The PDK used here is IHP SG13G2 with a modified .lib file: the timing, capacitance and power values were changed, while the .lef, .gds and wire RC files are unchanged. All results below are for the modified .lib, and differ from what the original PDK gives.

===== config.mk =====
export PLATFORM = ihp-sg13g2
export DESIGN_NAME = and_gate_sequencer_flat
export DESIGN_NICKNAME = d
export VERILOG_FILES = /design/src/rtl/and_gate_sequencer_if.sv /design/src/rtl/and_gate_sequencer.sv /design/src/flat_wrapper.sv
export SDC_FILE = /design/constraint.sdc
export NUM_CORES = 1
export LEC_CHECK = 0
export BUFFER_PORTS_ARGS = -buffer_cell sg13g2_buf_2
export CORE_AREA = 35 35 98 101
export CTS_CLUSTER_SIZE = 8
export DETAILED_ROUTE_END_ITERATION = 8
export DIE_AREA = 0 0 133 136
export LIB_FILES = /design/modified/sg13g2_stdcell_typ_1p20V_25C.lib
export SETUP_SLACK_MARGIN = 0.2
export SLEW_MARGIN = 0
export SYNTH_ARGS = -nofsm -noshare
export SYNTH_HDL_FRONTEND = slang
export SYNTH_SLANG_ARGS = --single-unit

===== constraint.sdc =====
create_clock -name clk -period 0.96 [get_ports clk]
set_clock_uncertainty 0.15 [all_clocks]
set_input_delay 0.096 -clock clk [delete_from_list [all_inputs] [get_ports clk]]
set_output_delay 0.096 -clock clk [all_outputs]
set_load 0.01 [all_outputs]

===== src/rtl/and_gate_sequencer_if.sv =====
// ---------------------------------------------------------------------------
// and_gate_sequencer_if
// Bundles the stimulus/check signals between the and_gate_sequencer and the
// and_gate under test (plus the start/result side used by the operator).
//
//   in_start     start request, honoured only while the sequencer is idle
//   in_y         gate output under test (and_gate.out_sum)
//   out_a/out_b  gate input drives (out_vec[1] / out_vec[0])
//   out_vec      current vector index 0..3
//   out_busy     high while vectors are being applied
//   out_done     one-cycle pulse at the end of a run
//   out_pass     last completed run had zero mismatches
//   out_err_cnt  mismatches in the current or last run (0..4)
//
// master: the sequencer side.  slave: the environment (gate + controller).
// ---------------------------------------------------------------------------
interface and_gate_sequencer_if;
  logic       in_start;
  logic       in_y;
  logic       out_a;
  logic       out_b;
  logic [1:0] out_vec;
  logic       out_busy;
  logic       out_done;
  logic       out_pass;
  logic [2:0] out_err_cnt;

  modport master (
    input  in_start, in_y,
    output out_a, out_b, out_vec, out_busy, out_done, out_pass, out_err_cnt
  );

  modport slave (
    output in_start, in_y,
    input  out_a, out_b, out_vec, out_busy, out_done, out_pass, out_err_cnt
  );
endinterface


===== src/rtl/and_gate_sequencer.sv =====
// ---------------------------------------------------------------------------
// and_gate_sequencer
// On a start request, drives the two-input and_gate through vectors 00, 01,
// 10, 11, holding each for HOLD_CYCLES clocks. In the last cycle of each hold
// window the gate output is compared with the expected AND value; mismatches
// are counted. A one-cycle done pulse and a pass flag report the result.
//
// Ports:
//   clk   system clock, rising edge
//   rst   synchronous active-high reset
//   bus   and_gate_sequencer_if.master (start, gate output, drives, results)
//
// Parameter:
//   HOLD_CYCLES  cycles each vector is held before sampling, 1..255
// ---------------------------------------------------------------------------
module and_gate_sequencer #(
  parameter int HOLD_CYCLES = 5
) (
  input  logic                  clk,
  input  logic                  rst,
  and_gate_sequencer_if.master  bus
);

  typedef enum logic [1:0] {
    ST_IDLE  = 2'd0,
    ST_DRIVE = 2'd1,
    ST_DONE  = 2'd2
  } state_e;

  // The counter only needs to reach HOLD_CYCLES-1; keep at least one bit so
  // HOLD_CYCLES = 1 still elaborates.
  localparam int              CNT_W     = (HOLD_CYCLES > 1) ? $clog2(HOLD_CYCLES) : 1;
  localparam logic [CNT_W-1:0] HOLD_LAST = CNT_W'(HOLD_CYCLES - 1);

  state_e           state_q, state_d;
  logic [CNT_W-1:0] hold_cnt_q, hold_cnt_d;
  logic [1:0]       vec_q, vec_d;
  logic [2:0]       err_cnt_q, err_cnt_d;
  logic             pass_q, pass_d;
  logic             busy_q, busy_d;
  logic             done_q, done_d;

  // Expected gate value for the vector currently applied.
  logic             expected_y;
  assign expected_y = vec_q[1] & vec_q[0];

  always_ff @(posedge clk) begin
    if (rst) begin
      state_q    <= ST_IDLE;
      hold_cnt_q <= '0;
      vec_q      <= 2'd0;
      err_cnt_q  <= 3'd0;
      pass_q     <= 1'b0;
      busy_q     <= 1'b0;
      done_q     <= 1'b0;
    end else begin
      state_q    <= state_d;
      hold_cnt_q <= hold_cnt_d;
      vec_q      <= vec_d;
      err_cnt_q  <= err_cnt_d;
      pass_q     <= pass_d;
      busy_q     <= busy_d;
      done_q     <= done_d;
    end
  end

  always_comb begin
    state_d    = state_q;
    hold_cnt_d = hold_cnt_q;
    vec_d      = vec_q;
    err_cnt_d  = err_cnt_q;
    pass_d     = pass_q;
    busy_d     = 1'b0;
    done_d     = 1'b0;

    case (state_q)
      ST_IDLE: begin
        if (bus.in_start) begin
          state_d    = ST_DRIVE;
          hold_cnt_d = '0;
          vec_d      = 2'd0;
          err_cnt_d  = 3'd0;
          pass_d     = 1'b0;
          busy_d     = 1'b1;
        end
      end

      ST_DRIVE: begin
        busy_d = 1'b1;
        if (hold_cnt_q != HOLD_LAST) begin
          hold_cnt_d = hold_cnt_q + 1'b1;
        end else begin
          // Last cycle of the window: the gate has had the whole hold to settle.
          if (bus.in_y != expected_y) begin
            err_cnt_d = err_cnt_q + 3'd1;
          end
          if (vec_q == 2'd3) begin
            state_d = ST_DONE;
            busy_d  = 1'b0;
            done_d  = 1'b1;
            // Uses the updated count so the final compare is included.
            pass_d  = (err_cnt_d == 3'd0);
          end else begin
            vec_d      = vec_q + 2'd1;
            hold_cnt_d = '0;
          end
        end
      end

      ST_DONE: begin
        state_d = ST_IDLE;
      end

      default: begin
        state_d = ST_IDLE;
      end
    endcase
  end

  assign bus.out_a       = vec_q[1];
  assign bus.out_b       = vec_q[0];
  assign bus.out_vec     = vec_q;
  assign bus.out_busy    = busy_q;
  assign bus.out_done    = done_q;
  assign bus.out_pass    = pass_q;
  assign bus.out_err_cnt = err_cnt_q;

endmodule

===== src/flat_wrapper.sv =====
// flat-port wrapper written by rule: the top's interface ports become plain ports
module and_gate_sequencer_flat 
#(
  parameter int HOLD_CYCLES = 5
)
  (clk, rst, bus_in_start, bus_in_y, bus_out_a, bus_out_b, bus_out_vec, bus_out_busy, bus_out_done, bus_out_pass, bus_out_err_cnt);
  and_gate_sequencer_if bus_i ();
  input  logic clk;
  input  logic rst;
  input wire logic [$bits(bus_i.in_start)-1:0] bus_in_start;
  input wire logic [$bits(bus_i.in_y)-1:0] bus_in_y;
  output wire logic [$bits(bus_i.out_a)-1:0] bus_out_a;
  output wire logic [$bits(bus_i.out_b)-1:0] bus_out_b;
  output wire logic [$bits(bus_i.out_vec)-1:0] bus_out_vec;
  output wire logic [$bits(bus_i.out_busy)-1:0] bus_out_busy;
  output wire logic [$bits(bus_i.out_done)-1:0] bus_out_done;
  output wire logic [$bits(bus_i.out_pass)-1:0] bus_out_pass;
  output wire logic [$bits(bus_i.out_err_cnt)-1:0] bus_out_err_cnt;
  assign bus_i.in_start = bus_in_start;
  assign bus_i.in_y = bus_in_y;
  assign bus_out_a = bus_i.out_a;
  assign bus_out_b = bus_i.out_b;
  assign bus_out_vec = bus_i.out_vec;
  assign bus_out_busy = bus_i.out_busy;
  assign bus_out_done = bus_i.out_done;
  assign bus_out_pass = bus_i.out_pass;
  assign bus_out_err_cnt = bus_i.out_err_cnt;
  and_gate_sequencer #(.HOLD_CYCLES(HOLD_CYCLES)) u_core (.clk(clk), .rst(rst), .bus(bus_i));
endmodule

===== ihp-sg13g2_excerpts/config.mk =====
# Excerpt of ihp-sg13g2/config.mk
# A value set with ?= is a default, which the design's own settings replace.
export DONT_USE_CELLS += \
sg13g2_lgcp_1 \
sg13g2_sighold \
sg13g2_slgcp_1 \
sg13g2_dfrbp_2
export IO_PLACER_V ?= Metal2
export IO_PLACER_H ?= Metal3
export CORE_MARGIN ?= 17.5
export PLACE_DENSITY ?= 0.65
export MIN_ROUTING_LAYER    ?= Metal2
export MAX_ROUTING_LAYER    ?= Metal5

===== ihp-sg13g2_excerpts/tech.lef =====
# Excerpt of ihp-sg13g2/lef/sg13g2_tech.lef
LAYER Metal2
  TYPE ROUTING ;
  DIRECTION VERTICAL ;
  PITCH 0.48 ;
  WIDTH 0.20 ;
END Metal2
LAYER Metal3
  TYPE ROUTING ;
  DIRECTION HORIZONTAL ;
  PITCH 0.42 ;
  WIDTH 0.20 ;
END Metal3
LAYER Metal4
  TYPE ROUTING ;
  DIRECTION VERTICAL ;
  PITCH 0.48 ;
  WIDTH 0.20 ;
END Metal4
LAYER Metal5
  TYPE ROUTING ;
  DIRECTION HORIZONTAL ;
  PITCH 0.42 ;
  WIDTH 0.20 ;
END Metal5
# Excerpt of ihp-sg13g2/lef/sg13g2_stdcell.lef
SITE CoreSite
  CLASS CORE ;
  SIZE 0.48 BY 3.78 ;
END CoreSite

===== ihp-sg13g2_excerpts/setRC.tcl =====
# Excerpt of ihp-sg13g2/setRC.tcl
# kohm/um and pF/um, for estimates until the routed wires are extracted.
set_layer_rc -layer Metal2 -resistance 2.53519E-03 -capacitance 1.69121E-04
set_layer_rc -layer Metal3 -resistance 1.54329E-03 -capacitance 1.82832E-04
set_layer_rc -layer Metal4 -resistance 6.31424E-04 -capacitance 1.66454E-04
set_layer_rc -layer Metal5 -resistance 6.84051E-04 -capacitance 8.57431E-05
set_wire_rc -signal -resistance 2.07259E-03 -capacitance 1.73072E-04
set_wire_rc -clock -resistance 2.48603E-03 -capacitance 1.44812E-04

===== ihp-sg13g2_excerpts/modified/cells.lib =====
/* Modified .lib (not the original IHP SG13G2 values) */
/* An excerpt, not the whole library; the values are the modified ones that the flow read. It holds,
   for a selection of cell families, the type with the most instances after synthesis (run 1). It
   also covers part of the worst setup path after layout (run 1). Delay tables are given for some
   arcs of that path, cut to the rows and columns near its slews and loads. Where several tables fit
   an arc's edges, the slowest sets its delay; tables that set no delay on this path are left out.
   The other tables are samples, cut to their first index points. Other cells, attributes and tables
   are omitted. */
/* /design/modified/sg13g2_stdcell_typ_1p20V_25C.lib (modified) */
library (sg13g2_stdcell_typ_1p20V_25C) {
  delay_model : table_lookup;
  capacitive_load_unit (1,pf);
  leakage_power_unit : "1pW";
  time_unit : "1ns";
  voltage_unit : "1V";
  nom_voltage : 1.2;
  power_lut_template (POWER_7x7ds1) {
    variable_1 : input_transition_time;
    variable_2 : total_output_net_capacitance;
  }
  lu_table_template (TIMING_DELAY_7x7ds1) {
    variable_1 : input_net_transition;
    variable_2 : total_output_net_capacitance;
  }
  power_lut_template (passive_POWER_7x1ds1) {
    variable_1 : input_transition_time;
  }
  cell (sg13g2_a21oi_1) {
    area : 9.072;
    cell_leakage_power : 89.2921;
    pin (Y) {
      direction : "output";
      function : "!((A1*A2)+B1)";
      internal_power () {
        related_pin : "B1";
        rise_power (POWER_7x7ds1) {
          index_1 ("0.0186, 0.0966, 0.174");
          index_2 ("0.001, 0.0234");
          values ( \
            "0.00293236, 0.00351742", \
            "0.00285463, 0.00319201", \
            "0.00305599, 0.00309192" \
          );
        }
      }
    }
    pin (A1) {
      direction : "input";
      capacitance : 0.00313448;
      rise_capacitance : 0.00310536;
      fall_capacitance : 0.0031636;
    }
    pin (A2) {
      direction : "input";
      capacitance : 0.00317147;
      rise_capacitance : 0.00321965;
      fall_capacitance : 0.00312329;
    }
    pin (B1) {
      direction : "input";
      capacitance : 0.00299342;
      rise_capacitance : 0.00306675;
      fall_capacitance : 0.0029201;
    }
  }
  cell (sg13g2_a21oi_2) {
    area : 14.5152;
    pin (Y) {
      direction : "output";
      function : "!((A1*A2)+B1)";
      timing () {
        related_pin : "B1";
        timing_sense : negative_unate;
        timing_type : combinational;
        when : "(A1 * !A2)";
        cell_rise (TIMING_DELAY_7x7ds1) {
          index_1 ("0.0186, 0.0966, 0.174");
          index_2 ("0.001, 0.0468");
          values ( \
            "0.0418072, 0.184286", \
            "0.0686965, 0.220931", \
            "0.0844157, 0.256188" \
          );
        }
      }
    }
    pin (A1) {
      direction : "input";
      capacitance : 0.00604556;
      rise_capacitance : 0.00598843;
      fall_capacitance : 0.00610268;
    }
    pin (A2) {
      direction : "input";
      capacitance : 0.00632349;
      rise_capacitance : 0.00641821;
      fall_capacitance : 0.00622877;
    }
    pin (B1) {
      direction : "input";
      capacitance : 0.00586571;
      rise_capacitance : 0.00601292;
      fall_capacitance : 0.0057185;
    }
  }
  cell (sg13g2_and4_1) {
    area : 14.5152;
    cell_leakage_power : 129.123;
    pin (X) {
      direction : "output";
      function : "(A*B*C*D)";
      timing () {
        related_pin : "A";
        timing_sense : positive_unate;
        timing_type : combinational;
        cell_rise (TIMING_DELAY_7x7ds1) {
          index_1 ("0.0186, 0.0966, 0.174");
          index_2 ("0.001, 0.0234");
          values ( \
            "0.109232, 0.188784", \
            "0.138106, 0.218316", \
            "0.161688, 0.242779" \
          );
        }
      }
    }
    pin (A) {
      direction : "input";
      capacitance : 0.0020143;
      rise_capacitance : 0.00200294;
      fall_capacitance : 0.00202567;
    }
    pin (B) {
      direction : "input";
      capacitance : 0.00212142;
      rise_capacitance : 0.00215072;
      fall_capacitance : 0.00209211;
    }
    pin (C) {
      direction : "input";
      capacitance : 0.00211751;
      rise_capacitance : 0.00215472;
      fall_capacitance : 0.0020803;
    }
    pin (D) {
      direction : "input";
      capacitance : 0.00212428;
      rise_capacitance : 0.00216951;
      fall_capacitance : 0.00207903;
    }
  }
  cell (sg13g2_buf_1) {
    area : 7.2576;
    pin (X) {
      direction : "output";
      function : "A";
      timing () {
        related_pin : "A";
        timing_sense : positive_unate;
        timing_type : combinational;
        cell_fall (TIMING_DELAY_7x7ds1) {
          index_1 ("0.0186, 0.0966");
          index_2 ("0.001, 0.0234");
          values ( \
            "0.0363618, 0.0744448", \
            "0.0589821, 0.0980738" \
          );
        }
      }
    }
    pin (A) {
      direction : "input";
      capacitance : 0.00201442;
      rise_capacitance : 0.00204053;
      fall_capacitance : 0.0019883;
    }
  }
  cell (sg13g2_buf_4) {
    area : 14.5152;
    cell_leakage_power : 475.669;
    pin (X) {
      direction : "output";
      function : "A";
    }
    pin (A) {
      direction : "input";
      capacitance : 0.00329491;
      rise_capacitance : 0.00343469;
      fall_capacitance : 0.00315515;
    }
  }
  cell (sg13g2_dfrbpq_1) {
    area : 48.9888;
    cell_leakage_power : 816.826;
    pin (Q) {
      direction : "output";
      function : "IQ";
      timing () {
        related_pin : "CLK";
        timing_sense : non_unate;
        timing_type : rising_edge;
        cell_rise (TIMING_DELAY_7x7ds1) {
          index_1 ("0.0186, 0.0966");
          index_2 ("0.001, 0.0234, 0.039");
          values ( \
            "0.114108, 0.161736, 0.193357", \
            "0.141535, 0.189582, 0.221288" \
          );
        }
      }
    }
    pin (CLK) {
      direction : "input";
      capacitance : 0.00285277;
      rise_capacitance : 0.00305843;
      fall_capacitance : 0.00261283;
      internal_power () {
        rise_power (passive_POWER_7x1ds1) {
          index_1 ("0.0186, 0.0966, 0.174");
          values ( \
            "0.0128143, 0.0123662, 0.0123968" \
          );
        }
      }
    }
    pin (D) {
      direction : "input";
      capacitance : 0.00146221;
      rise_capacitance : 0.00145182;
      fall_capacitance : 0.00147261;
    }
    pin (RESET_B) {
      direction : "input";
      capacitance : 0.00523926;
      rise_capacitance : 0.00524949;
      fall_capacitance : 0.00523073;
    }
    ff (IQ,IQN) {
      clear : "RESET_B'";
      clocked_on : "CLK";
      next_state : "D";
    }
  }
  cell (sg13g2_inv_1) {
    area : 5.4432;
    cell_leakage_power : 52.9227;
    pin (Y) {
      direction : "output";
      function : "!(A)";
      timing () {
        related_pin : "A";
        timing_sense : negative_unate;
        timing_type : combinational;
        cell_rise (TIMING_DELAY_7x7ds1) {
          index_1 ("0.0186, 0.0966");
          index_2 ("0.001, 0.0234");
          values ( \
            "0.0176856, 0.0730113", \
            "0.0342567, 0.109546" \
          );
        }
      }
    }
    pin (A) {
      direction : "input";
      capacitance : 0.0025807;
      rise_capacitance : 0.00262728;
      fall_capacitance : 0.00253414;
    }
  }
  cell (sg13g2_mux2_1) {
    area : 18.144;
    cell_leakage_power : 234.022;
    pin (X) {
      direction : "output";
      function : "(!S*A0)+(S*A1)";
      timing () {
        related_pin : "A0";
        timing_sense : positive_unate;
        timing_type : combinational;
        cell_rise (TIMING_DELAY_7x7ds1) {
          index_1 ("0.0186, 0.0966, 0.174");
          index_2 ("0.001, 0.0234");
          values ( \
            "0.0909821, 0.172309", \
            "0.13188, 0.213591", \
            "0.159711, 0.24245" \
          );
        }
      }
    }
    pin (A0) {
      direction : "input";
      capacitance : 0.00233566;
      rise_capacitance : 0.00237133;
      fall_capacitance : 0.00229999;
    }
    pin (A1) {
      direction : "input";
      capacitance : 0.00242307;
      rise_capacitance : 0.0024586;
      fall_capacitance : 0.00238755;
    }
    pin (S) {
      direction : "input";
      capacitance : 0.00424226;
      rise_capacitance : 0.00428114;
      fall_capacitance : 0.00420339;
    }
  }
  cell (sg13g2_nand3b_1) {
    area : 12.7008;
    cell_leakage_power : 143.941;
    pin (Y) {
      direction : "output";
      function : "!(!A_N*B*C)";
      timing () {
        related_pin : "B";
        timing_sense : negative_unate;
        timing_type : combinational;
        cell_fall (TIMING_DELAY_7x7ds1) {
          index_1 ("0.0186, 0.0966");
          index_2 ("0.001, 0.0234, 0.039");
          values ( \
            "0.0545446, 0.186647, 0.277173", \
            "0.0785971, 0.219161, 0.310135" \
          );
        }
      }
    }
    pin (A_N) {
      direction : "input";
      capacitance : 0.00220033;
      rise_capacitance : 0.00222999;
      fall_capacitance : 0.00217066;
    }
    pin (B) {
      direction : "input";
      capacitance : 0.00294336;
      rise_capacitance : 0.003048;
      fall_capacitance : 0.00283871;
    }
    pin (C) {
      direction : "input";
      capacitance : 0.00295994;
      rise_capacitance : 0.00308004;
      fall_capacitance : 0.00283984;
    }
  }
  cell (sg13g2_nor2_1) {
    area : 7.2576;
    cell_leakage_power : 102.825;
    pin (Y) {
      direction : "output";
      function : "!(A+B)";
      internal_power () {
        related_pin : "B";
        rise_power (POWER_7x7ds1) {
          index_1 ("0.0186, 0.0966, 0.174");
          index_2 ("0.001, 0.0234");
          values ( \
            "0.00257644, 0.00305833", \
            "0.00248022, 0.00276618", \
            "0.00265795, 0.00274067" \
          );
        }
      }
    }
    pin (A) {
      direction : "input";
      capacitance : 0.00285824;
      rise_capacitance : 0.00283145;
      fall_capacitance : 0.00288503;
    }
    pin (B) {
      direction : "input";
      capacitance : 0.00274392;
      rise_capacitance : 0.0028132;
      fall_capacitance : 0.00267462;
    }
  }
  cell (sg13g2_nor2b_2) {
    area : 12.7008;
    pin (Y) {
      direction : "output";
      function : "!(A+!B_N)";
      timing () {
        related_pin : "B_N";
        timing_sense : positive_unate;
        timing_type : combinational;
        cell_rise (TIMING_DELAY_7x7ds1) {
          index_1 ("0.0186, 0.0966");
          index_2 ("0.001, 0.0468");
          values ( \
            "0.0832707, 0.226821", \
            "0.123579, 0.267255" \
          );
        }
      }
    }
    pin (A) {
      direction : "input";
      capacitance : 0.00533135;
      rise_capacitance : 0.0054783;
      fall_capacitance : 0.00518441;
    }
    pin (B_N) {
      direction : "input";
      capacitance : 0.00251964;
      rise_capacitance : 0.00256152;
      fall_capacitance : 0.00247776;
    }
  }
  cell (sg13g2_o21ai_1) {
    area : 9.072;
    cell_leakage_power : 143.103;
    pin (Y) {
      direction : "output";
      function : "!((A1+A2)*B1)";
      timing () {
        related_pin : "A2";
        timing_sense : negative_unate;
        timing_type : combinational;
        cell_fall (TIMING_DELAY_7x7ds1) {
          index_1 ("0.0186, 0.0966");
          index_2 ("0.001, 0.0234");
          values ( \
            "0.0389292, 0.132336", \
            "0.0619399, 0.167054" \
          );
        }
      }
    }
    pin (A1) {
      direction : "input";
      capacitance : 0.00394471;
      rise_capacitance : 0.00405309;
      fall_capacitance : 0.00383634;
    }
    pin (A2) {
      direction : "input";
      capacitance : 0.0039085;
      rise_capacitance : 0.00412722;
      fall_capacitance : 0.00368978;
    }
    pin (B1) {
      direction : "input";
      capacitance : 0.00375527;
      rise_capacitance : 0.00386056;
      fall_capacitance : 0.00364998;
    }
  }
  cell (sg13g2_tiehi) {
    area : 7.2576;
    cell_leakage_power : 60.3887;
    pin (L_HI) {
      direction : "output";
      function : "1";
    }
  }
  cell (sg13g2_xnor2_1) {
    area : 14.5152;
    cell_leakage_power : 229.825;
    pin (Y) {
      direction : "output";
      function : "!(A^B)";
      timing () {
        related_pin : "A";
        timing_sense : non_unate;
        timing_type : combinational;
        cell_rise (TIMING_DELAY_7x7ds1) {
          index_1 ("0.0186, 0.0966, 0.174");
          index_2 ("0.001, 0.0234, 0.039");
          values ( \
            "0.0380773, 0.13049, 0.193443", \
            "0.0573565, 0.153008, 0.216215", \
            "0.069333, 0.172457, 0.23621" \
          );
        }
      }
    }
    pin (A) {
      direction : "input";
      capacitance : 0.00466609;
      rise_capacitance : 0.00469363;
      fall_capacitance : 0.00463854;
    }
    pin (B) {
      direction : "input";
      capacitance : 0.0042233;
      rise_capacitance : 0.00424098;
      fall_capacitance : 0.00420562;
    }
  }
}

Results with the modified .lib:
# After elaboration in Yosys (flattened, before gate mapping)
# Cells that the tools add are included.
op_classes:
  addsub: 3
  n_eq_ne: 9
  muxes: 26
  bitwise: 2
  n_reduce_logical: 9
op_table:
  columns: ["cell", "n"]
  rows:
  - ["3-bit 2-to-1 mux", 7]
  - ["2-bit 2-to-1 mux", 6]
  - ["3-bit case mux with 2 select lines", 2]
  - ["3-bit AND reduction", 3]
  - ["2-bit case mux with 2 select lines", 2]
  - ["4-bit AND reduction", 2]
  - ["1-bit 2-to-1 mux", 7]
  - ["3-bit by 1-bit adder with 3-bit output (second input constant)", 2]
  - ["2-bit != test (second input constant)", 3]
  - ["1-bit case mux with 2 select lines", 2]
  - ["3-bit logical NOT", 1]
  - ["3-bit by 2-bit != test with 1-bit output (second input constant)", 1]
  - ["3-bit != test (second input constant)", 1]
  - ["3-bit OR reduction", 1]
  - ["2-bit by 1-bit adder with 2-bit output (second input constant)", 1]
  - ["2-bit by 1-bit equality test with 1-bit output (second input constant)", 1]
  - ["2-bit equality test (second input constant)", 1]
  - ["2-bit logical NOT", 1]
  - ["2-bit by 1-bit != test with 1-bit output (second input constant)", 1]
  - ["2-bit nonzero test", 1]
  - ["1-bit AND", 1]
  - ["1-bit != test", 1]
  - ["1-bit NOT", 1]
totals:
  register_bits: 13
  input_bits: 4
  elab_cells: 56

# Depth between registers and ports, before layout
# Gate-level depths: netlist (run 1).
depth:
  word_depth: 9
  depth_mapped: 6

# Worst setup path after synthesis (run 1)
# No wires, ideal clock.
synth_path:
  path_type: "register to register"
  startpoint: "register u_core.state_q[0]"
  endpoint: "register u_core.hold_cnt_q[1]"
  setup_ns: 0.093
  t_arrival_ns: 0.770
  required_time_ns: 0.717
  setup_slack_ns: -0.053
  path_stages_with_launch: 7
  cell_sequence: "dfrbpq_1 nor2b_2 nand3b_1 buf_4 o21ai_1 nor2_1 nor3_2"
synth_via:
  elab_chain_len: 3
synth_lines:
  columns: ["item", "line", "rtl"]
  rows:
  - ["start, declared", "and_gate_sequencer.sv:35", "state_e state_q, state_d;"]
  - ["start signal, assigned", "and_gate_sequencer.sv:57", "state_q <= state_d;"]
  - ["2-bit by 1-bit equality test with 1-bit output or 2-bit logical NOT (tied branches)", "and_gate_sequencer.sv:76", "case (state_q)"]
  - ["3-bit by 2-bit != test with 1-bit output (no source line), or another cell as far along", null, null]
  - ["3-bit AND reduction (no source line)", null, null]
  - ["end signal, assigned", "and_gate_sequencer.sv:58", "hold_cnt_q <= hold_cnt_d;"]
  - ["end, declared", "and_gate_sequencer.sv:36", "logic [CNT_W-1:0] hold_cnt_q, hold_cnt_d;"]
# Parallel ways exist; a longest one is shown, timed or not.
# A chain may end at the register's enable or synchronous reset.

# Worst setup path after layout (run 1)
layout_path:
  startpoint: "register u_core.hold_cnt_q[2]"
  endpoint: "register u_core.pass_q, in the netlist u_core.bus.out_pass"
layout_via:
  elab_chain_len: 3
layout_lines:
  columns: ["item", "line", "rtl"]
  rows:
  - ["3-bit != test", "and_gate_sequencer.sv:90", "if (hold_cnt_q != HOLD_LAST) begin"]
  - ["2-bit != test (no source line)", null, null]
  - ["4-bit AND reduction (no source line)", null, null]
  - ["end signal, assigned", "and_gate_sequencer.sv:61", "pass_q <= pass_d;"]
  - ["end, declared", "and_gate_sequencer.sv:39", "logic pass_q, pass_d;"]
# No other way between the ends.

# Cells and area after synthesis (run 1), for the excerpt's cell types
synth_cells_by_type:
  columns: ["cell", "n", "area_um2"]
  rows:
  - ["dfrbpq_1", 13, 636.9]
  - ["nor2_1", 12, 87.1]
  - ["a21oi_1", 10, 90.7]
  - ["o21ai_1", 8, 72.6]
  - ["buf_4", 3, 43.5]
  - ["nand3b_1", 3, 38.1]
  - ["inv_1", 3, 16.3]
  - ["xnor2_1", 2, 29.0]
  - ["nor2b_2", 2, 25.4]
  - ["buf_1", 2, 14.5]
  - ["mux2_1", 1, 18.1]
  - ["and4_1", 1, 14.5]
  - ["tiehi", 1, 7.3]
  - ["other types (12)", 19, 190.5]
  - ["all cells", 80, 1284.6]

# Worst setup path after layout (run 1), arc by arc
# Loads are pin plus wire capacitance. Wire resistance can move a delay away from a plain table lookup.
layout_launch:
  path_type: "register to register"
  launch_clk_at_ns: 0.1164
layout_arcs:
  columns: ["cell", "arc", "edge_in_out", "wire_delay_in_ns", "in_slew_ns", "fanout", "load_cap_pF", "arc_delay_ns"]
  rows:
  - ["dfrbpq_1", "CLK -> Q", "rise -> rise", 0.0000, 0.0512, 2, 0.0080, 0.1404]
  - ["nor2b_2", "B_N -> Y", "rise -> rise", 0.0001, 0.0309, 3, 0.0092, 0.1152]
  - ["buf_1", "A -> X", "rise -> rise", 0.0001, 0.0582, 1, 0.0048, 0.0537]
  - ["nand3b_1", "B -> Y", "rise -> fall", 0.0000, 0.0209, 2, 0.0119, 0.1196]
  - ["a21o_1", "A1 -> X", "fall -> fall", 0.0001, 0.1170, 3, 0.0139, 0.1708]
  - ["buf_1", "A -> X", "fall -> fall", 0.0002, 0.0612, 1, 0.0068, 0.0586]
  - ["a21oi_2", "B1 -> Y", "fall -> rise", 0.0001, 0.0216, 1, 0.0086, 0.0666]
  - ["o21ai_1", "A2 -> Y", "rise -> fall", 0.0001, 0.0665, 1, 0.0018, 0.0569]
layout_path_end:
  t_arrival_ns: 0.8989
  required_time_ns: 0.8482
  setup_slack_ns: -0.0506

Results with the modified .lib:
==> results of run 1 <==
worst paths after layout:
kind                                      from                                     end  slack, ns
min                                        rst  u_core.bus.out_err_cnt[0]$_SDFFE_PP0P_       0.03
max          u_core.hold_cnt_q[2]$_SDFFE_PP0P_        u_core.bus.out_pass$_SDFFE_PP0P_      -0.05
min reg2reg   u_core.bus.out_pass$_SDFFE_PP0P_        u_core.bus.out_pass$_SDFFE_PP0P_       0.10
max reg2reg  u_core.hold_cnt_q[2]$_SDFFE_PP0P_        u_core.bus.out_pass$_SDFFE_PP0P_      -0.05
critical path, stage by stage (launching register included):
cell and delay (ns):
dfrbpq_1 0.14, nor2b_2 0.12, buf_1 0.05, nand3b_1 0.12, a21o_1 0.17, buf_1 0.06, a21oi_2 0.07, o21ai_1 0.06
cell type report:
type / count / area [µm²] / area share
tie cells: 13 / 94.35 / 0.05268
inverters: 3 / 16.33 / 0.009119
flip-flops and latches: 13 / 638.7 / 0.3566
clock buffers: 4 / 41.73 / 0.02330
repair buffers: 41 / 370.1 / 0.2067
multi-input cells: 58 / 629.6 / 0.3516
power by group through the flow:
| stage | clock, µW | combinational (µW) | sequential, µW |
|---|---|---|---|
| 2_1_floorplan | 0 | 45.8 | 874 |
| 3_3_place_gp | 0 | 65.5 | 872 |
| 3_5_place_dp | 0 | 66.5 | 873 |
| 4_1_cts | 258 | 87.9 | 859 |
| 5_1_grt | 276 | 104 | 857 |
| 6_report | 249 | 94.7 | 859 |
through the flow:
stage	setup TNS, ns	instance area, µm²	hold slack, ns	power, µW
final	-0.1898	1791	0.03352	1203
after floorplan	-0.05878	1374	0.05994	919.5
after global routing	-0.7289	1791	0.04638	1238
after detailed placement	-0.08579	1557	0.06389	939.1
after global placement	-0.03760	1557	0.06389	937.9
after CTS	0	1751	0.02788	1205
logic make-up (layout without fill, tap and decap cells):
| group | Yosys count | in the layout |
|---|---|---|
| multiplexers | 1 | 1 |
| flip-flops | 13 | 13 |
| AND/OR/NAND/NOR | 34 | 34 |
| buffers and inverters | 8 | 48 |
| XOR/XNOR | 2 | 2 |
| other | 1 | 13 |
| AO/OA/AOI/OAI | 21 | 21 |
sequential cells by signal, indices dropped and copies added (netlist names):
| signal | flops |
|---|---|
| u_core.bus.out_busy | 1 |
| u_core.bus.out_err_cnt | 3 |
| u_core.hold_cnt_q | 3 |
| u_core.bus.out_pass | 1 |
| u_core.state_q | 2 |
| u_core.bus.out_vec | 2 |
| u_core.bus.out_done | 1 |
routing by layer:
| layer | vias to the layer above | global-route usage | wire length, µm | share of wire |
|---|---|---|---|---|
| Metal1 | 376 | - | - | - |
| Metal3 | 19 | 0.02795 | 1064 | 0.37 |
| Metal2 | 310 | 0.06364 | 1709 | 0.60 |
| Metal5 | - | 0 | 0 | 0 |
| Metal4 | 0 | 0 | 96 | 0.033 |
repair_timing:
item	CTS	global route
hold buffers	1	0
endpoints found under the setup margin	13	13
pin swaps	11	5
endpoints found under the hold margin	3	0
resized for setup	17	4
setup buffers	7	3
cell usage in the layout (no fill, tap or decap):
| cell | synthesis | final |
|---|---|---|
| nand3b_1 | 3 | 3 |
| a221oi_1 | 1 | 1 |
| buf_8 | 0 | 2 |
| a21oi_2 | 0 | 5 |
| nor2b_1 | 3 | 2 |
| tiehi | 1 | 13 |
| nor2_1 | 12 | 7 |
| nor3_1 | 3 | 1 |
| nand3_1 | 1 | 1 |
| dfrbpq_1 | 13 | 12 |
| buf_1 | 2 | 21 |
| nand2_1 | 2 | 2 |
| dlygate4sd3_1 | 0 | 1 |
| nor2b_2 | 2 | 3 |
| xnor2_1 | 2 | 2 |
| inv_1 | 3 | 3 |
| nor2_2 | 0 | 5 |
| and2_1 | 1 | 1 |
| and4_1 | 1 | 1 |
| a22oi_1 | 1 | 1 |
| nor4_1 | 1 | 1 |
| mux2_1 | 1 | 1 |
| a21o_1 | 1 | 1 |
| nand2_2 | 1 | 1 |
| buf_4 | 3 | 1 |
| a21oi_1 | 10 | 5 |
| buf_2 | 0 | 20 |
| nor3_2 | 1 | 3 |
| dfrbpq_2 | 0 | 1 |
| nand2b_1 | 3 | 3 |
| o21ai_1 | 8 | 8 |
==> impl_metrics.yaml, run 1 <==
timing:
  drv_fanout: 0
  slew_violations: 0
  min_period_ns: 1.011
  hold_violations: 0
  rsz0062_at_grt: "yes"
  layout_setup_ws_ns: -0.05062
  relSlewSlack: 0.9371
  max_slew.worst_pin.slew_ns: 0.1577
  setup_viol: 7
  finalCritPeriodShare: 1.053
  fmax_mhz: 989.5
clock_network:
  cts_buffers: 3
  cts_htree_levels: 1
  cts_sinks: 13
  path_clk_slew_ns: 0.05
  ctsRootBufferMaster: "buf_2"
  clk_path_buf_depth: 2
  worstSkewPairLatency_ns: 0.12
  cts_tree: "built"
placement:
  io_buffer_count: 13
  gp_congestion: 0.4889
  hpwl_um: 2041
  dp_cells: 117
  dpl_worst_slack_ns: -0.06214
power:
  cellLeakagePower_uw: 0.1433
  power.density_nw_per_um2: 671.5
  power_frac_seq: 0.715
  pwr-share-comb: 0.079
  p_sw_uw: 165.0
  p_clk_frac: 0.207
  p_int_uw: 1037
  power.share.switching: 0.1372
  vdd_ir_drop_max_mv: 5.099
yosys:
  yosysMostFrequentCell: "dfrbpq_1"
  ys_seq_area_frac: 0.4958
  synth_compound_area_frac: 0.1568
  synth_comb_area_leader: "simple AND/OR/NAND/NOR gates"
  syn_inst: 80
  synthTopCellsByCount: "dfrbpq_1 (13), nor2_1 (12), a21oi_1 (10)"
  synth_flop_cell: "dfrbpq_1"
  synth.avg_cell_area_um2: 16.06
  synth_simple_gate_area_frac: 0.2472
  synth_top_area_cell: "dfrbpq_1"
  yosys.area.top_type_share: 0.4958
  synth_area_um2: 1285
  muxShareOfSynthArea: 0.01412
  ys_warn_count: 1
  ys_ff_latch: 13
  synth_xor_area_frac: 0.02260
  synthDistinctLibCells: 25
  synth_area_leaders: "dfrbpq_1 (50%), a21oi_1 (7.1%), nor2_1 (6.8%)"
cells_and_area:
  fill_cells: 241
  nets: 137
  fin_util: 0.4709
  n_antenna_cell: 0
  fin_cells: 132
  area_delta_synth_final_pct: 39.41
  drive_gt1_frac: 0.3106
route:
  dr.pass1.iters: 3
  routed_wl_um: 2869
  num_vias: 705
  viasPerCell: 5.341
  route.detailed.drc: 0
  wl_per_cell_um: 21.73
  drt.antenna.violating_nets: 0
  dr.first_iter.drc_count: 39
floorplanning:
  tap_cells: 0
  coreArea_um2: 3803
  dieArea_um2: 18090
  die_x_um: 133
  rows: 16
  initial_core_util: 0.3378
  io_pins: 14
  die_y_um: 136
hold_path:
  min_path_type: "primary input to register"
  hold_depth: 4
critical_path:
  worstSetupEndpointType: "register"
  crit_fanout: 3
  cp.arrival_ns: 0.90
  critPathKind: "register to register"
  required_ns: 0.85
  startpoint_type: "register"
  reg2regPathDepth: 7
status:
  status: "finished with violations"
  failed_checks: "setup timing"
global_routing:
  grt-ovfl-total: 0
  grt_pass1_vias: 666
  grt_use_total: 0.02181
  grt_pass1_wl_um: 4312
  antenna_found_initial: 0
  grt_start_max_net_pins: 8
job:
  max-cap-violations: 0
Power figures use the tool's default switching activity.
==> run 2, diff against run 1 <==
--- a/config.mk
+++ b/config.mk
@@ -12,4 +12,5 @@
 export DIE_AREA = 0 0 133 136
 export LIB_FILES = /design/modified/sg13g2_stdcell_typ_1p20V_25C.lib
+export MAX_ROUTING_LAYER = Metal4
 export SETUP_SLACK_MARGIN = 0.2
 export SLEW_MARGIN = 0
--- a/constraint.sdc
+++ b/constraint.sdc
@@ -3,3 +3,3 @@
 set_input_delay 0.096 -clock clk [delete_from_list [all_inputs] [get_ports clk]]
 set_output_delay 0.096 -clock clk [all_outputs]
-set_load 0.01 [all_outputs]
+set_load 0.005 [all_outputs]
Results with the modified .lib:
==> run 2 against run 1 <==
Compared with the run above: the flow still finishes with violations (setup timing); clock power barely moved; setup slack improved by 0.034 ns; fmax rose by 3.4%; sequential power barely moved; routed wire length fell by 4.2%; critical path depth did not move; die area did not move; critical path type unchanged.
==> impl_metrics.yaml, run 2 (synthesized netlist as in run 1, its figures left out) <==
critical_path:
  startpoint_type: "register"
  crit_slowest_cell: "dfrbpq_1"
  required_ns: 0.84
  worstPathCellList: "nor2b_2 > nand3b_1 > buf_2 > buf_2 > nor2b_2 > nand3b_1 > a21oi_1"
  cp.arrival_ns: 0.85
  worstSetupEndpointType: "register"
  crit_fanout: 4
  critPathKind: "register to register"
  max_stage_delay_ns: 0.14
  reg2regPathDepth: 7
  r2r_slack_ns: -0.02
timing:
  layout_setup_ws_ns: -0.01711
  fmax_mhz: 1023
  hold_violations: 0
  relSlewSlack: 0.9373
  slew_violations: 0
  drv_fanout: 0
  finalCritPeriodShare: 1.018
  max_slew.worst_pin.slew_ns: 0.1573
  rsz0062_at_grt: "yes"
  setup_viol: 3
  min_period_ns: 0.9771
route:
  routed_wl_um: 2749
  viasPerCell: 5.411
  dr.first_iter.drc_count: 41
  wl_per_cell_um: 21.31
  dr.pass1.iters: 4
  drt.antenna.violating_nets: 0
  num_vias: 698
  route.detailed.drc: 0
placement:
  hpwl_um: 1990
  dp_cells: 117
  dpl_worst_slack_ns: -0.05481
  gp_congestion: 0.5995
  io_buffer_count: 13
  place_area_um2: 1557
global_routing:
  grt_pass1_vias: 683
  grt_use_total: 0.02745
  antenna_found_initial: 0
  grt_pass1_wl_um: 4010
  grt_start_max_net_pins: 8
  grt-ovfl-total: 0
floorplanning:
  dieArea_um2: 18090
  initial_core_util: 0.3378
  rows: 16
  die_x_um: 133
  tap_cells: 0
  coreArea_um2: 3803
  io_pins: 14
  die_y_um: 136
cells_and_area:
  area_delta_synth_final_pct: 35.31
  n_antenna_cell: 0
  drive_gt1_frac: 0.2713
  nets: 134
  fin_area_um2: 1738
  final_common_cell: "buf_2"
  final_cell_mix: "buf_2 (21), buf_1 (17), tiehi (13), dfrbpq_1 (12), nor2_1 (10)"
  fin_cells: 129
  fill_cells: 250
  fin_util: 0.4571
clock_network:
  cts_tree: "built"
  path_clk_slew_ns: 0.05
  worstSkewPairLatency_ns: 0.12
  cts_buffers: 3
  ctsRootBufferMaster: "buf_2"
  clk_path_buf_depth: 2
  cts_sinks: 13
  cts_htree_levels: 1
power:
  cellLeakagePower_uw: 0.1458
  vdd_ir_drop_max_mv: 5.370
  power.density_nw_per_um2: 681.5
  power_uw: 1185
hold_path:
  hold_depth: 3
  min_path_type: "primary input to register"
job:
  max-cap-violations: 0
status:
  failed_checks: "setup timing"
  status: "finished with violations"
[run 2: critical path: cells and delay by family, from the launching register on]
family | cells | cell delay [ns]
and+or+nand+nor | 4 | 0.39
DFF | 1 | 0.14
buffers and inverters | 2 | 0.14
AOI/OAI and AO/OA | 1 | 0.07
[run 2: power breakdown]
group | internal, µW | switching, µW | total [µW]
clock | 133 | 113 | 246
sequential | 857 | 2.22 | 859
combinational | 38.0 | 41.2 | 79.2
[run 2: final cells by class]
| type | count | area, µm² | share of cell area |
|---|---|---|---|
| Clock buffer | 4 | 41.73 | 0.02401 |
| Inverter | 3 | 16.33 | 0.009395 |
| Multi-Input combinational cell | 58 | 596.9 | 0.3434 |
| Sequential cell | 13 | 638.7 | 0.3674 |
| Tie cell | 13 | 94.35 | 0.05428 |
| Timing Repair Buffer | 38 | 350.2 | 0.2015 |
[run 2: layer usage]
layer,routed length [µm],GRT usage
Metal5,0,-
Metal4,75,0
Metal2,1602,0.05477
Metal3,1071,0.02756
[run 2: per-stage QoR]
stage	hold WS [ns]	TNS, ns
2_1_floorplan	0.05923	-0.04336
3_3_place_gp	0.06298	-0.03276
3_5_place_dp	0.06375	-0.07693
4_1_cts	0.02983	-0.03822
5_1_grt	0.04990	-0.4609
6_report	0.03418	-0.02941
[run 2: final timing paths]
kind / startpoint / end
worst min-delay path: rst / u_core.bus.out_err_cnt[2]$_SDFFE_PP0P_
worst min register to register: u_core.bus.out_pass$_SDFFE_PP0P_ / u_core.bus.out_pass$_SDFFE_PP0P_
worst max-delay path: u_core.hold_cnt_q[2]$_SDFFE_PP0P_ / u_core.bus.out_err_cnt[2]$_SDFFE_PP0P_
worst max register to register: u_core.hold_cnt_q[2]$_SDFFE_PP0P_ / u_core.bus.out_err_cnt[2]$_SDFFE_PP0P_
[run 2: repair_timing]
item	CTS	global route
setup endpoints to repair	13	13
hold endpoints to repair	3	0
hold buffers	1	0
setup buffers	4	3
pin swaps	9	5
gates resized for setup	9	6
==> run 3, diff against run 2 <==
- ABC_AREA: not set -> 1
Results with the modified .lib:
==> run 3 against run 2 <==
Compared with the run above: the run now ends clean; fmax grew 6.8%; non-clock buffer count stayed put; sequential share of layout area rose by 0.30 points; highest routed layer unchanged; sequential cell count stayed put; setup slack better by 0.062 ns; sequential power increased by 0.8%; critical path depth grew 3; synthesized area is 3.2% lower; global-route usage decreased by 0.062 points; combinational power increased by 14%; die area unchanged; first-iteration DRC count down 24%.
==> impl_metrics.yaml, run 3 <==
global_routing:
  grt_pass1_wl_um: 3765
  grt_use_total: 0.02684
  antenna_found_initial: 0
  grt_pass1_vias: 607
  metal2_usage: 0.04082
  grtUsagemetal3: 0.03674
  grt_start_max_net_pins: 9
  metal4_usage: 0
  grt-ovfl-total: 0
  busiest_layer: "Metal2"
critical_path:
  worstSetupEndpointType: "register"
  required_ns: 0.84
  crit_slowest_cell: "dfrbpq_2"
  r2r_slack_ns: 0.05
  worstPathCellList: "nor2_2 > nand2_2 > buf_2 > nand2_2 > nand2_2 > inv_2 > nand2_1 > nand2_1 > nor2b_2 > nor2b_2"
  path_common_cell: "nand2_2"
  crit_start: "u_core.hold_cnt_q[1]$_SDFFE_PP0P_"
  cp.arrival_ns: 0.80
  timing.rr.start: "u_core.hold_cnt_q[1]$_SDFFE_PP0P_"
  reg2regPathDepth: 10
  startpoint_type: "register"
  crit_end: "u_core.bus.out_pass$_SDFFE_PP0P_"
  max_stage_delay_ns: 0.14
  crit_fanout: 3
  critPathKind: "register to register"
  worstReg2RegEnd: "u_core.bus.out_pass$_SDFFE_PP0P_"
clock_network:
  cts_tree: "built"
  ctsRootBufferMaster: "buf_2"
  worstSkewPairLatency_ns: 0.11
  cts_buffers: 3
  clk_path_buf_depth: 2
  cts_sinks: 13
  cts_htree_levels: 1
  path_clk_slew_ns: 0.05
route:
  routed_wl_um: 2719
  wl_per_cell_um: 20.29
  dr.first_iter.drc_count: 31
  route.detailed.drc: 0
  metal4_length_um: 99
  metal3_length_um: 1261
  viasPerCell: 4.821
  drt.antenna.violating_nets: 0
  num_vias: 646
  dr.pass1.iters: 4
  wl_metal2_um: 1358
timing:
  slew_violations: 0
  finalCritPeriodShare: 0.9528
  setup_viol: 0
  drv_fanout: 0
  fmax_mhz: 1093
  min_period_ns: 0.9147
  tns_ns: 0
  relSlewSlack: 0.9398
  hold_violations: 0
  layout_setup_ws_ns: 0.04530
  max_slew.worst_pin.slew_ns: 0.1510
  rsz0062_at_grt: "yes"
power:
  pwr-share-comb: 0.075
  power.density_nw_per_um2: 686.5
  power.share.switching: 0.1326
  p_sw_uw: 158.8
  power_frac_seq: 0.723
  p_int_uw: 1038
  p_clk_frac: 0.202
  vdd_ir_drop_max_mv: 5.958
  cellLeakagePower_uw: 0.1457
  power_uw: 1197
floorplanning:
  dieArea_um2: 18090
  coreArea_um2: 3803
  die_y_um: 136
  rows: 16
  initial_core_util: 0.3268
  tap_cells: 0
  io_pins: 14
  die_x_um: 133
hold_path:
  min_path_type: "primary input to register"
yosys:
  synth.avg_cell_area_um2: 14.97
  ys_seq_area_frac: 0.5124
  synth_flop_cell: "dfrbpq_1"
  synth_area_leaders: "dfrbpq_1 (51%), nand2_1 (8.2%), xnor2_1 (5.8%)"
  synthDistinctLibCells: 19
  synth_top_area_cell: "dfrbpq_1"
  ys_warn_count: 1
  synthTopCellsByCount: "nand2_1 (14), dfrbpq_1 (13), inv_1 (10)"
  yosys.area.top_type_share: 0.5124
  syn_inst: 83
  synth_area_um2: 1243
  ys_ff_latch: 13
  yosysMostFrequentCell: "nand2_1"
cells_and_area:
  area_delta_synth_final_pct: 40.29
  regArea_um2: 645.9
  final_common_cell: "buf_2"
  drive_gt1_frac: 0.4104
  nets: 139
  fin_util: 0.4585
  fill_cells: 248
  fin_cells: 134
  multiInputGateArea_um2: 573.4
  n_antenna_cell: 0
  final_cell_mix: "buf_2 (21), buf_1 (18), tiehi (13), nand2_1 (10)"
placement:
  io_buffer_count: 13
  dp_cells: 109
  dpl_worst_slack_ns: 0.01093
  gp_congestion: 0.6157
  hpwl_um: 1883
job:
  max-cap-violations: 0
status:
  status: "finished clean"
[run 3: cell types whose count changed after synthesis, sizes merged, moves of 4 or more]
cell   before  now
o21ai       8    3
inv         3   11
nand2       3   18
a21oi      10    6
[run 3: logic make-up after synthesis]
logic type             after synthesis  synth area share
XOR/XNOR                             5           0.05840
AO/OA/AOI/OAI                       10           0.07442
AND/OR/NAND/NOR                     40            0.2818
other                                1          0.005840
buffers and inverters               14           0.06716
flip-flops                          13            0.5124
[run 3: worst min path at each step]
stage,startpoint,endpoint,slack [ns],cells past startpoint
6_report,rst,u_core.bus.out_err_cnt[0]$_SDFFE_PP0P_,0.02,4
2_1_floorplan,u_core.bus.out_busy$_SDFF_PP0_,bus_out_busy,0.06,0
3_5_place_dp,u_core.bus.out_vec[1]$_SDFFE_PP0P_,u_core.bus.out_vec[1]$_SDFFE_PP0P_,0.09,2
3_3_place_gp,u_core.bus.out_vec[1]$_SDFFE_PP0P_,u_core.bus.out_vec[1]$_SDFFE_PP0P_,0.09,2
4_1_cts,rst,u_core.bus.out_err_cnt[0]$_SDFFE_PP0P_,0.01,4
5_1_grt,rst,u_core.bus.out_err_cnt[0]$_SDFFE_PP0P_,0.03,4
[run 3: area by class of cell]
cell class | count | area share
clock buffers | 4 | 0.02393
inverters | 11 | 0.03642
multi-input cells | 55 | 0.3288
flip-flops and latches | 13 | 0.3704
tie cells | 13 | 0.05411
repair buffers | 38 | 0.1863
[run 3: metrics by stage]
stage               hold slack [ns]  instance area (µm²)
finish                      0.01997                 1744
global route                0.02681                 1744
CTS                         0.01436                 1597
detailed placement          0.08691                 1464
global placement            0.08621                 1464
floorplan                   0.05923                 1339
[run 3: power groups by stage]
stage / combinational (µW) / clock, µW / sequential [µW]
5_1_grt: 99.7 / 271 / 864
4_1_cts: 70.7 / 247 / 865
2_1_floorplan: 41.6 / 0 / 877
3_5_place_dp: 60.2 / 0 / 878
6_report: 89.9 / 241 / 866
3_3_place_gp: 59.6 / 0 / 877
[run 3: worst max-delay path, delay by kind of cell (launching register included)]
kind                   cells  cell delay, ns
buffers and inverters      2            0.10
and+or+nand+nor            8            0.43
DFF                        1            0.14
[run 3: what timing repair did]
| action | CTS | global route |
|---|---|---|
| hold buffers | 1 | 0 |
| gates resized for setup | 3 | 18 |
| setup buffers | 9 | 11 |
| endpoints found under the hold margin | 1 | 0 |
| pin swaps | 6 | 11 |
| endpoints found under the setup margin | 12 | 13 |
[run 3: layer usage]
layer | part of all wire | up-vias
Metal4 | 0.036 | 0
Metal5 | 0 | -
Metal3 | 0.46 | 18
Metal2 | 0.50 | 277
Metal1 | - | 351
